$ cat config.mk
export PLATFORM = asap7
export DESIGN_NAME = simmem_rsp_buf
export DESIGN_NICKNAME = d
export VERILOG_FILES = /design/src/rtl/simmem_rsp_buf.sv
export SDC_FILE = /design/constraint.sdc
export NUM_CORES = 1
export LEC_CHECK = 0
export BUFFER_PORTS_ARGS = -buffer_cell BUFx2_ASAP7_75t_R
export CAP_MARGIN = 10
export CORE_MARGIN = 0.5
export CORE_UTILIZATION = 55
export CORNER = TC
export DETAILED_ROUTE_END_ITERATION = 8
export GPL_TIMING_DRIVEN = 1
export PLACE_DENSITY = 0.81
export RECOVER_POWER = 50
export REMOVE_ABC_BUFFERS = 1
export SKIP_LAST_GASP = 1
export SLEW_MARGIN = 20
export SYNTH_ARGS = -nofsm -noshare
export SYNTH_HDL_FRONTEND = slang
export SYNTH_SLANG_ARGS = --single-unit
$ cat constraint.sdc
# times in ps, capacitances in fF
create_clock -name clk_i -period 810 [get_ports clk_i]
set_input_delay 81 -clock clk_i [delete_from_list [all_inputs] [get_ports clk_i]]
set_output_delay 81 -clock clk_i [all_outputs]
set_load 2 [all_outputs]
$ cat src/rtl/simmem_rsp_buf.sv
// Response buffer for the simulated memory: slots are reserved per AXI ID, filled in per-ID order and released in slot order.
// Define SIMMEM_RSP_BUF_OUT_REG_EN to place a one-entry register in the output path.
module simmem_rsp_buf #(
  parameter int NumIds  = 4,
  parameter int TotCapa = 16,
  parameter int DataW   = 32
) (
  input  logic                       clk_i,
  input  logic                       rst_ni,

  input  logic [NumIds-1:0]          rsv_req_id_onehot_i,
  input  logic                       rsv_valid_i,
  output logic                       rsv_ready_o,
  output logic [$clog2(TotCapa)-1:0] rsv_iid_o,

  input  logic [$clog2(NumIds)-1:0]  in_rsp_id_i,
  input  logic [DataW-1:0]           rsp_i,
  input  logic                       in_rsp_valid_i,
  output logic                       in_rsp_ready_o,

  input  logic [TotCapa-1:0]         release_en_i,
  output logic [TotCapa-1:0]         released_addr_onehot_o,

  output logic [DataW-1:0]           rsp_o,
  output logic                       out_rsp_valid_o,
  input  logic                       out_rsp_ready_i,
  input  logic                       delay_calc_ready_i,
  output logic                       delay_calc_ready_o
);

  localparam int IdxW = $clog2(TotCapa);
  localparam int SeqW = IdxW + 1;
  localparam int IdW  = $clog2(NumIds);

  typedef enum logic [1:0] {
    SLOT_FREE     = 2'd0,
    SLOT_RESERVED = 2'd1,
    SLOT_FILLED   = 2'd2
  } slot_state_e;

  slot_state_e      slot_state_q [TotCapa];
  logic [IdW-1:0]   slot_id_q    [TotCapa];
  logic [SeqW-1:0]  slot_seq_q   [TotCapa];
  logic [DataW-1:0] slot_data_q  [TotCapa];

  logic [SeqW-1:0]  rsv_cnt_q  [NumIds];
  logic [SeqW-1:0]  fill_cnt_q [NumIds];

  // Holds rsv_ready_o low after reset until a clock has seen the delay calculator ready.
  logic             alive_q;

  logic             any_free;
  logic [IdxW-1:0]  free_idx;
  logic [IdW-1:0]   rsv_id;
  logic             fill_hit;
  logic [IdxW-1:0]  fill_idx;
  logic             cand_any;
  logic [IdxW-1:0]  cand_idx;

  logic             rsv_fire;
  logic             fill_fire;
  logic             rel_fire;
  logic [IdxW-1:0]  rel_idx;

  logic [TotCapa-1:0] rsv_sel;
  logic [TotCapa-1:0] fill_sel;
  logic [TotCapa-1:0] rel_sel;

  always_comb begin
    // NOTE: every variable gets a default before the loops, so no path leaves it unassigned and no latch is inferred.
    any_free = 1'b0;
    free_idx = '0;
    rsv_id   = '0;
    fill_hit = 1'b0;
    fill_idx = '0;
    cand_any = 1'b0;
    cand_idx = '0;

    // Descending scans so the last hit written is the lowest index.
    for (int i = TotCapa - 1; i >= 0; i--) begin
      if (slot_state_q[i] == SLOT_FREE) begin
        any_free = 1'b1;
        free_idx = IdxW'(i);
      end
      if (slot_state_q[i] == SLOT_FILLED && release_en_i[i]) begin
        cand_any = 1'b1;
        cand_idx = IdxW'(i);
      end
      if (slot_state_q[i] == SLOT_RESERVED && slot_id_q[i] == in_rsp_id_i &&
          slot_seq_q[i] == fill_cnt_q[in_rsp_id_i]) begin
        fill_hit = 1'b1;
        fill_idx = IdxW'(i);
      end
    end

    for (int j = NumIds - 1; j >= 0; j--) begin
      if (rsv_req_id_onehot_i[j]) rsv_id = IdW'(j);
    end
  end

  // Decisions only look at registered slot state, so a slot freed this cycle
  // cannot be re-reserved and a slot reserved this cycle cannot be filled.
  assign rsv_ready_o        = any_free & delay_calc_ready_i & alive_q;
  assign rsv_iid_o          = free_idx;
  assign delay_calc_ready_o = any_free;
  assign in_rsp_ready_o     = fill_hit;

  assign rsv_fire  = rsv_valid_i & rsv_ready_o;
  assign fill_fire = in_rsp_valid_i & fill_hit;

  assign rsv_sel  = rsv_fire  ? (TotCapa'(1) << free_idx) : '0;
  assign fill_sel = fill_fire ? (TotCapa'(1) << fill_idx) : '0;
  assign rel_sel  = rel_fire  ? (TotCapa'(1) << rel_idx)  : '0;

  assign released_addr_onehot_o = rel_sel;

  always_ff @(posedge clk_i or negedge rst_ni) begin
    if (!rst_ni) begin
      alive_q <= 1'b0;
      for (int i = 0; i < TotCapa; i++) begin
        slot_state_q[i] <= SLOT_FREE;
        slot_id_q[i]    <= '0;
        slot_seq_q[i]   <= '0;
      end
      for (int j = 0; j < NumIds; j++) begin
        rsv_cnt_q[j]  <= '0;
        fill_cnt_q[j] <= '0;
      end
    end else begin
      // NOTE: non-blocking assignments here so every slot update sees the pre-edge state.
      alive_q <= alive_q | delay_calc_ready_i;
      for (int i = 0; i < TotCapa; i++) begin
        if (rsv_sel[i]) begin
          slot_state_q[i] <= SLOT_RESERVED;
          slot_id_q[i]    <= rsv_id;
          slot_seq_q[i]   <= rsv_cnt_q[rsv_id];
        end
        if (fill_sel[i]) slot_state_q[i] <= SLOT_FILLED;
        if (rel_sel[i])  slot_state_q[i] <= SLOT_FREE;
      end
      if (rsv_fire)  rsv_cnt_q[rsv_id]       <= rsv_cnt_q[rsv_id] + SeqW'(1);
      if (fill_fire) fill_cnt_q[in_rsp_id_i] <= fill_cnt_q[in_rsp_id_i] + SeqW'(1);
    end
  end

  // NOTE: payload storage has no reset; it is only read while its slot state says FILLED.
  always_ff @(posedge clk_i) begin
    for (int i = 0; i < TotCapa; i++) begin
      if (fill_sel[i]) slot_data_q[i] <= rsp_i;
    end
  end

`ifdef SIMMEM_RSP_BUF_OUT_REG_EN

  logic             out_vld_q;
  logic [DataW-1:0] out_data_q;
  logic             move;

  // Refill whenever the register is empty or being drained this cycle.
  assign move     = cand_any & (~out_vld_q | out_rsp_ready_i);
  assign rel_fire = move;
  assign rel_idx  = cand_idx;

  always_ff @(posedge clk_i or negedge rst_ni) begin
    if (!rst_ni) begin
      out_vld_q  <= 1'b0;
      out_data_q <= '0;
    end else if (move) begin
      out_vld_q  <= 1'b1;
      out_data_q <= slot_data_q[cand_idx];
    end else if (out_rsp_ready_i) begin
      out_vld_q  <= 1'b0;
    end
  end

  assign out_rsp_valid_o = out_vld_q;
  assign rsp_o           = out_data_q;

`else

  // Once offered and stalled, the slot is locked so a newly enabled lower
  // candidate cannot replace the payload before the handshake.
  logic             hold_q;
  logic [IdxW-1:0]  hold_idx_q;
  logic             sel_valid;
  logic [IdxW-1:0]  sel_idx;

  assign sel_valid = hold_q | cand_any;
  assign sel_idx   = hold_q ? hold_idx_q : cand_idx;
  assign rel_fire  = sel_valid & out_rsp_ready_i;
  assign rel_idx   = sel_idx;

  always_ff @(posedge clk_i or negedge rst_ni) begin
    if (!rst_ni) begin
      hold_q     <= 1'b0;
      hold_idx_q <= '0;
    end else begin
      hold_q     <= sel_valid & ~out_rsp_ready_i;
      hold_idx_q <= sel_idx;
    end
  end

  assign out_rsp_valid_o = sel_valid;
  assign rsp_o           = sel_valid ? slot_data_q[sel_idx] : '0;

`endif

endmodule

==> impl_metrics.ini, run 1 <==
[drt]
vias = 40329
wire_per_inst_um = 3.30
drtPass1Iterations = 4
drtAntennaViolNets = 0
drtIter0Drc = 956
finalWirelength_mm = 14.1
routed_via_density = 9.41
drc = 0

[power_and_ir_drop]
power_density_nw_per_um2 = 8350
clkPwrFrac = 0.167
power_frac_comb = 0.497
ir_drop_v = 0.00469
p_int_mw = 2.95
p_seq_frac = 0.336
switchingPower_mw = 1.88
finalPower_mw = 4.84
leakage_nw = 494
p_sw_frac = 0.390

[clock_network]
clock_sinks = 702
cts-htree-levels = 2
clk_latency_ps = 106
cts_resized = 0
post-cts-setup-buffers = 0
cts_tree = built
clockBufferDepth = 3
path_clk_slew_ps = 18
cts_buffers = 40
clockRootBuffer = BUFx8
ctsHoldBuffers = 1

[synthesis]
synthSimpleGateAreaFrac = 0.172
synth_comb_area_leader = compound AO/OA/AOI/OAI gates
postSynthCellCount = 3946
synthFlopType = DFFHQNx1
synth_compound_area_frac = 0.320
ys_ff_latch = 702
ys_seq_area_frac = 0.394
synth_area_per_cell_um2 = 0.142
syn_area_um2 = 562
async_flop_share = 0.271
synth-adder-area-share = 0
ys_warn_count = 1
synth_cell_type_count = 45
synthXorXnorAreaFrac = 0.0377

[die]
die_height_um = 33.0
dieWidth_um = 33.0
start_util = 0.553
core_area_um2 = 1020
rows = 118
ios = 116
die-area_um2 = 1090

[cells_and_area]
fin_util = 0.570
area_growth_syn_to_layout_pct = 3.03
layout-drive-gt1-share = 0.278
fin_nets = 4019
num-fill-cells = 4876
antenna_cells = 0

[sta]
hold_violations = 0
worstMarginPinSlew_ps = 366
fin_skew_ps = 14.2
rsz0062_at_grt = false
layout_setup_ws_ps = 28.0
timing.fmax_mhz = 1280
period_minus_slack_ps = 782
setup_viol = 0
slew_viol_final = 169
finalCritPeriodShare = 0.965
whs_ps = 7.79
relSlewSlack = -0.144

[global_route]
groute.usage.overall = 0.153
grt.m4_usage = 0.0355
overflow = 0
grt_max_degree = 113
grt_pass1_wl_mm = 20.8
first_global_vias = 34975
grt_use_m2 = 0.370
grt_most_used_layer = M2
m3_usage = 0.315

[place]
portBuffers = 115
hpwl_mm = 8.63
place_ws_ps = 59.8
gp_congestion = 0.609

[outcome]
violations = max-slew violations
status = finished with violations

[setup_path]
startpoint_type = primary input
critPathRequiredTime_ps = 887
arrival_ps = 859
end_kind = flip-flop
path_max_fanout = 69
crit_type = in2reg

[job]
maxCapViolCount = 0

[min_path]
worstHoldPathType = in2async
==> metal layers <==
layer	wire length, um	share of wire	vias to the layer above
M2	4550	0.32	22438
M1	-	-	13796
M7	0	0	-
M6	4	0.00028	0
M4	2260	0.16	284
M5	346	0.024	8
M3	6970	0.49	3803
==> stage by stage <==
| stage | cell area [um^2] | cells | setup TNS [ps] |
|---|---|---|---|
| after floorplan | 536 | 3716 | -166452 |
| after global placement | 562 | 4208 | 0 |
| after detailed placement | 562 | 4208 | 0 |
| after CTS | 579 | 4282 | 0 |
| after global routing | 579 | 4286 | 0 |
| final | 579 | 4286 | 0 |
==> power by group through the flow <==
| stage | Combinational (mW) | Sequential [mW] | Clock, mW |
|---|---|---|---|
| 2_1_floorplan | 1.91 | 1.63 | 0 |
| 3_3_place_gp | 2.35 | 1.65 | 0 |
| 3_5_place_dp | 2.37 | 1.65 | 0 |
| 4_1_cts | 2.37 | 1.62 | 0.803 |
| 5_1_grt | 2.48 | 1.63 | 0.834 |
| 6_report | 2.40 | 1.62 | 0.808 |
==> cells in the final DEF (no fill, tap or decap), types with 49 or more instances in the layout <==
cell type and n:
DFFASRHQNx1 190, BUFx2 133, OAI21x1 107, AOI21x1 386
OA21x2 252, OR4x1 76, DFFHQNx1 512, OA211x2 180
NOR2x1 168, AOI211x1 207, BUFx3 49, AO21x1 135
OR3x1 155, AND2x2 169, AO32x1 60, TIEHIx1 190
XNOR2x2 95, INVx1 199, AND4x1 84, NAND2x1 275
==> Yosys cell counts (2+ instances only) <==
master       number  area [um^2]
AND2x2          169         14.8
AND2x4            2        0.292
AND3x1           44         3.85
AND4x1           84         8.57
AND5x1           12         1.40
AO211x2          45         10.5
AO21x1          141         12.3
AO221x1          34         4.96
AO22x1           13         1.71
AO32x1           60         7.00
AO33x2            4        0.583
AOI211x1        207         36.2
AOI21x1         386         45.0
AOI22x1           2        0.292
BUFx12f          13         3.41
BUFx2           337         24.6
BUFx3            58         5.07
BUFx4f            5        0.583
BUFx6f            6        0.875
DFFASRHQNx1     190         72.0
DFFHQNx1        512          149
INVx1           200         8.75
NAND2x1         275         24.1
NAND3x1           5        0.802
NOR2x1          168         14.7
NOR3x1           10         1.60
OA211x2         180         21.0
OA21x2          252         25.7
OA22x2            9         1.31
OAI21x1         107         12.5
OR2x2            31         2.71
OR3x1           155         13.6
OR4x1            76         7.76
OR5x1            14         1.63
XNOR2x1           3        0.525
XNOR2x2          95         15.2
XOR2x2           34         5.45
==> worst max-delay path: stages <==
cell and delay [ps]:
BUFx2 39, INVx1 106, AO211x2 63, NAND2x1 41
BUFx2 45, XOR2x2 32, AND4x1 20, NAND2x1 12
BUFx2 118, AO221x1 175, BUFx6f 63, AND2x2 27
==> layout make-up <==
class | count | area (um^2) | share of cell area
inverter | 201 | 8.85 | 0.0153
clock inverter | 13 | 1.71 | 0.00295
multi-input combinational | 2623 | 297 | 0.513
clock buffer | 60 | 16.0 | 0.0277
tie | 190 | 8.31 | 0.0144
sequential | 702 | 221 | 0.382
tap | 296 | 8.63 | 0.0149
timing repair buffer | 201 | 17.0 | 0.0293
==> worst paths after layout <==
check                                        from           endpoint  slack (ps)  cells past startpoint
min in group clk_i                out_rsp_ready_i             hold_q          12                      3
worst max register to register      fill_cnt_q[2]    slot_state_q[6]          74                     11
max in group asynchronous                  rst_ni   slot_state_q[11]         532                      4
worst min register to register  slot_data_q[4][4]  slot_data_q[4][4]          52                      1
worst max-delay path               in_rsp_id_i[1]    slot_state_q[6]          28                     12
worst min-delay path                       rst_ni     fill_cnt_q[11]           8                      3
==> cell families (layout without fill, tap and decap cells) <==
| kind of cell | after synthesis | in the layout |
|---|---|---|
| flops | 702 | 702 |
| xor+xnor | 132 | 132 |
| compound gates | 1443 | 1443 |
| buf+inv | 620 | 475 |
| other cells | 1 | 190 |
| simple gates | 1048 | 1048 |
==> state kept, by name, indices dropped and copies added, names as in the netlist <==
signal and flops:
alive_q 1, rsv_cnt_q 20, slot_seq_q 80, slot_state_q 32
hold_q 1, hold_idx_q 4, slot_data_q 512, fill_cnt_q 20
slot_id_q 32
Power figures use the tool's default switching activity.
==> run 2: changes to the inputs <==
--- a/config.mk
+++ b/config.mk
@@ -12,9 +12,10 @@
 export CORNER = TC
 export DETAILED_ROUTE_END_ITERATION = 8
 export GPL_TIMING_DRIVEN = 1
-export PLACE_DENSITY = 0.81
+export PLACE_DENSITY = 0.73
 export RECOVER_POWER = 50
 export REMOVE_ABC_BUFFERS = 1
+export SETUP_SLACK_MARGIN = 20.0
 export SKIP_LAST_GASP = 1
 export SLEW_MARGIN = 20
 export SYNTH_ARGS = -nofsm -noshare
==> run 2 against run 1 <==
Against the previous run: the flow still finishes with violations (max-slew violations); clock skew fell by 1.1 ps; utilization barely moved; largest cell class unchanged; first-iteration DRC count fell by 9.1%; worst hold slack improved by 7.4 ps; combinational power barely moved.
==> impl_metrics.ini, run 2 (same netlist as run 1, synthesis figures left out) <==
[outcome]
status = finished with violations
violations = max-slew violations

[cells_and_area]
largest-register = slot_data_q
antenna_cells = 0
layout-drive-gt1-share = 0.277
largest_register_ffs = 512
area_growth_syn_to_layout_pct = 2.98
num-fill-cells = 5128
stdcell_count = 4282
reg_top3 = slot_data_q x512, slot_seq_q x80
layout_common_cells = DFFHQNx1 (512), AOI21x1 (386), NAND2x1 (275)
layout_commonest_cell = DFFHQNx1
fin_nets = 4015
fin_util = 0.569

[setup_path]
crit_start = slot_state_q[14]
crit_path_max_incr_delay_ps = 90
path_max_fanout = 142
path_delay_family = simple AND/OR/NAND/NOR gates
end_kind = output port
cp.depth = 13
arrival_ps = 690
r2r_start = fill_cnt_q[1]
slowest_stage = DFFASRHQNx1
r2r.worst_path.cells = 11
crit_type = reg2out
r2r_slack_ps = 40
crit_chain = NAND2x1 > OA22x2 > AND4x1 > OR3x1 > AOI21x1 > BUFx10 > NAND2x2 > BUFx6f > NOR2x1 > OR4x1 > AND2x2 > AO32x1 > BUFx2
rr_endpoint = slot_data_q[10][5]
cp_num_buf_inv = 3
startpoint_type = flip-flop
critPathRequiredTime_ps = 729

[global_route]
first_global_vias = 34263
groute.usage.overall = 0.157
overflow = 0
grt_pass1_wl_mm = 21.1
grt_max_degree = 143

[place]
portBuffers = 115
gp_congestion = 0.624
hpwl_mm = 8.68
place_inst = 4202

[min_path]
min_to = hold_q
min_path_cells = 3
min_from = out_rsp_ready_i
worstHoldPathType = in2reg

[sta]
relSlewSlack = -0.0895
hold_violations = 0
timing.fmax_mhz = 1300
finalCritPeriodShare = 0.951
setup_viol = 0
fin_skew_ps = 13.1
period_minus_slack_ps = 771
slew_viol_final = 101
worstMarginPinSlew_ps = 349
whs_ps = 15.2
rsz0062_at_grt = false

[drt]
finalWirelength_mm = 14.5
drtPass1Iterations = 7
routed_via_density = 9.30
vias = 39834
drtIter0Drc = 869
drc = 0
wire_per_inst_um = 3.38
drtAntennaViolNets = 0

[clock_network]
clock_sinks = 702
path_clk_slew_ps = 17
cts-htree-levels = 2
cts_buffers = 40
clk_latency_ps = 104
post-cts-setup-buffers = 0
cts_tree = built
clockBufferDepth = 3
clockRootBuffer = BUFx8

[die]
ios = 116
core_area_um2 = 1020
rows = 118
die-area_um2 = 1090
dieWidth_um = 33.0
start_util = 0.553
die_height_um = 33.0

[power_and_ir_drop]
finalPower_mw = 4.84
power_density_nw_per_um2 = 8360
leakage_nw = 495
ir_drop_v = 0.00465

[job]
maxCapViolCount = 0
run 2: routing by layer:
| metal | vias up | track usage | routed length, um |
|---|---|---|---|
| M1 | 13788 | - | - |
| M2 | 22546 | 0.383 | 5070 |
| M3 | 3187 | 0.324 | 7170 |
| M4 | 311 | 0.0307 | 1850 |
| M5 | 2 | 0.0276 | 352 |
| M6 | 0 | 0 | 16 |
| M7 | - | 0 | 0 |
run 2: power by group:
| part | switching, mW | leakage (nW) | internal (mW) |
|---|---|---|---|
| clock | 0.381 | 26.5 | 0.427 |
| combinational | 1.30 | 321 | 1.11 |
| sequential | 0.206 | 147 | 1.42 |
run 2: final cells by class:
type,count,area [um^2],area share
Multi-Input combinational cell,2623,297,0.514
Sequential cell,702,221,0.382
Timing Repair Buffer,197,17.0,0.0293
Clock buffer,61,16.2,0.0280
Inverter,201,8.86,0.0153
Tap cell,296,8.63,0.0149
Tie cell,190,8.31,0.0144
Clock inverter,12,1.12,0.00194
run 2: worst max path at each step:
stage	to
2_1_floorplan	rsp_o[21]
3_3_place_gp	slot_state_q[8]
3_5_place_dp	slot_state_q[25]
4_1_cts	rsp_o[28]
5_1_grt	rsp_o[28]
6_report	rsp_o[28]
run 2: tightest hold or removal path: stages:
cell    delay (ps)
BUFx2           21
INVx1            9
AND2x2          19
run 2: what timing repair did:
item / 4_1_cts / 5_1_grt
endpoints found under the hold margin: 32 / 0
endpoints found under the setup margin: 15 / 1
resized for setup: 1 / 1
hold buffers: 2 / 0
run 2: through the flow:
| step | worst slack, ps | setup TNS [ps] | cell area [um^2] |
|---|---|---|---|
| 3_5_place_dp | 86.2 | 0 | 562 |
| 4_1_cts | 40.7 | 0 | 579 |
| 3_3_place_gp | 96.6 | 0 | 562 |
| 5_1_grt | 29.2 | 0 | 579 |
| 2_1_floorplan | -859 | -166452 | 536 |
| 6_report | 39.4 | 0 | 579 |
==> run 3: changes to the inputs <==
--- a/config.mk
+++ b/config.mk
@@ -14,7 +14,6 @@
 export GPL_TIMING_DRIVEN = 1
 export PLACE_DENSITY = 0.73
 export RECOVER_POWER = 50
-export REMOVE_ABC_BUFFERS = 1
 export SETUP_SLACK_MARGIN = 20.0
 export SKIP_LAST_GASP = 1
 export SLEW_MARGIN = 20
==> constraint.sdc (replaced) <==
# times in ps, capacitances in fF
create_clock -name clk_i -period 820 [get_ports clk_i]
set_input_delay 82 -clock clk_i [delete_from_list [all_inputs] [get_ports clk_i]]
set_output_delay 82 -clock clk_i [all_outputs]
set_load 2 [all_outputs]
==> run 3 against run 2 <==
Against the previous run: the run still ends with max-slew violations unresolved; sequential cell count is the same; sequential power about the same; global-route usage up 0.46 points; cell area hardly changed; clock power decreased by 4.3%; worst hold slack worse by 4.2 ps; critical path depth shrank 1.
==> impl_metrics.ini, run 3 (same netlist as run 1, synthesis figures left out) <==
[outcome]
status = finished with violations
violations = max-slew violations

[sta]
layout_setup_ws_ps = 25.9
fin_skew_ps = 12.7
relSlewSlack = -0.163
finalCritPeriodShare = 0.968
timing.fmax_mhz = 1260
period_minus_slack_ps = 794
slew_viol_final = 147
worstMarginPinSlew_ps = 372
setup-tns-final_ps = 0
hold_violations = 0
setup_viol = 0
rsz0062_at_grt = false

[power_and_ir_drop]
leakage_nw = 495
p_int_mw = 2.89
switchingPower_mw = 1.88
power_frac_comb = 0.503
p_seq_frac = 0.335
power_density_nw_per_um2 = 8250
clkPwrFrac = 0.162
ir_drop_v = 0.00531
p_sw_frac = 0.394

[setup_path]
crit_type = reg2out
path_max_fanout = 53
crit_path_max_incr_delay_ps = 118
critPathRequiredTime_ps = 738
end_kind = output port
cp_num_buf_inv = 2
startpoint_type = flip-flop
path_delay_family = simple AND/OR/NAND/NOR gates
arrival_ps = 712
crit_chain = NAND2x1 > OA211x2 > OR4x1 > OR3x1 > AOI21x1 > INVx1 > AND2x2 > AO32x1 > OR3x1 > OA21x2 > AO32x1 > BUFx2
slowest_stage = AND2x2

[clock_network]
clockBufferDepth = 3
path_clk_slew_ps = 25
clockRootBuffer = BUFx8
post-cts-setup-buffers = 0
cts-htree-levels = 2
clk_latency_ps = 104
clock_sinks = 702
cts_buffers = 40
cts_tree = built

[drt]
drc = 0
drtPass1Iterations = 4
drtIter0Drc = 943
drtAntennaViolNets = 0
finalWirelength_mm = 14.9
wire_per_inst_um = 3.48
routed_via_density = 9.34
vias = 40079

[cells_and_area]
layout_common_cells = DFFHQNx1 (512), AOI21x1 (386), NAND2x1 (275)
layout_commonest_cell = DFFHQNx1
antenna_cells = 0
reg_top3 = slot_data_q x512, slot_seq_q x80
layout-drive-gt1-share = 0.278
largest_register_ffs = 512
area_growth_syn_to_layout_pct = 2.98
fin_nets = 4022
largest-register = slot_data_q

[die]
start_util = 0.553
rows = 118
core_area_um2 = 1020
die-area_um2 = 1090
die_height_um = 33.0
dieWidth_um = 33.0
ios = 116

[global_route]
grt_max_degree = 144
grt_pass1_wl_mm = 21.5
overflow = 0
first_global_vias = 34734
groute.usage.overall = 0.162

[place]
hpwl_mm = 8.89
gp_congestion = 0.599
place_ws_ps = 65.4
portBuffers = 115

[job]
maxCapViolCount = 0

[min_path]
worstHoldPathType = in2reg
run 3: path summary, 6_finish.rpt:
kind,from,endpoint,slack [ps],cells after the start
max in group asynchronous,rst_ni,slot_seq_q[15],373,6
min reg2reg,slot_data_q[10][13],slot_data_q[10][13],51,1
max,slot_state_q[14],rsp_o[16],26,12
min in group asynchronous,rst_ni,alive_q,37,3
max reg2reg,fill_cnt_q[2],slot_data_q[0][9],101,11
min,out_rsp_ready_i,hold_q,11,3
run 3: what timing repair did:
item | in CTS | in global routing
hold buffers | 2 | 1
gates resized for setup | 0 | 0
hold endpoints to repair | 9 | 1
run 3: through the flow:
step	util	std cells	instance area (um^2)	hold slack, ps	total power, mW
after floorplan	-	4135	570	49.2	3.55
after global placement	0.553	4210	563	50.7	4.00
after detailed placement	0.553	4210	563	51.1	4.01
after CTS	0.570	4285	579	6.19	4.75
after global routing	0.569	4289	579	4.15	4.89
final	0.569	4289	579	11.0	4.78
run 3: worst min-delay path, stage by stage:
cell    delay (ps)
BUFx2           18
INVx1            8
AND2x2          19
run 3: power groups by stage:
stage	sequential (mW)	combinational [mW]	clock, mW
after floorplan	1.60	1.95	0
after global placement	1.63	2.37	0
after detailed placement	1.63	2.38	0
after CTS	1.60	2.38	0.771
after global routing	1.61	2.48	0.799
final	1.60	2.40	0.773
run 3: layer usage:
| metal | track usage | wire, um |
|---|---|---|
| M2 | 0.374 | 4960 |
| M3 | 0.350 | 7610 |
| M4 | 0.0372 | 2000 |
| M5 | 0.0229 | 337 |
| M6 | 0 | 6 |
| M7 | 0 | 0 |
run 3: cell type report:
type / instances / area (um^2)
Tap cell: 296 / 8.63
Inverter: 201 / 8.85
Multi-Input combinational cell: 2623 / 297
Timing Repair Buffer: 204 / 17.8
Sequential cell: 702 / 221
Clock inverter: 16 / 1.52
Clock buffer: 57 / 15.2
Fill cell: 5236 / 438
Tie cell: 190 / 8.31
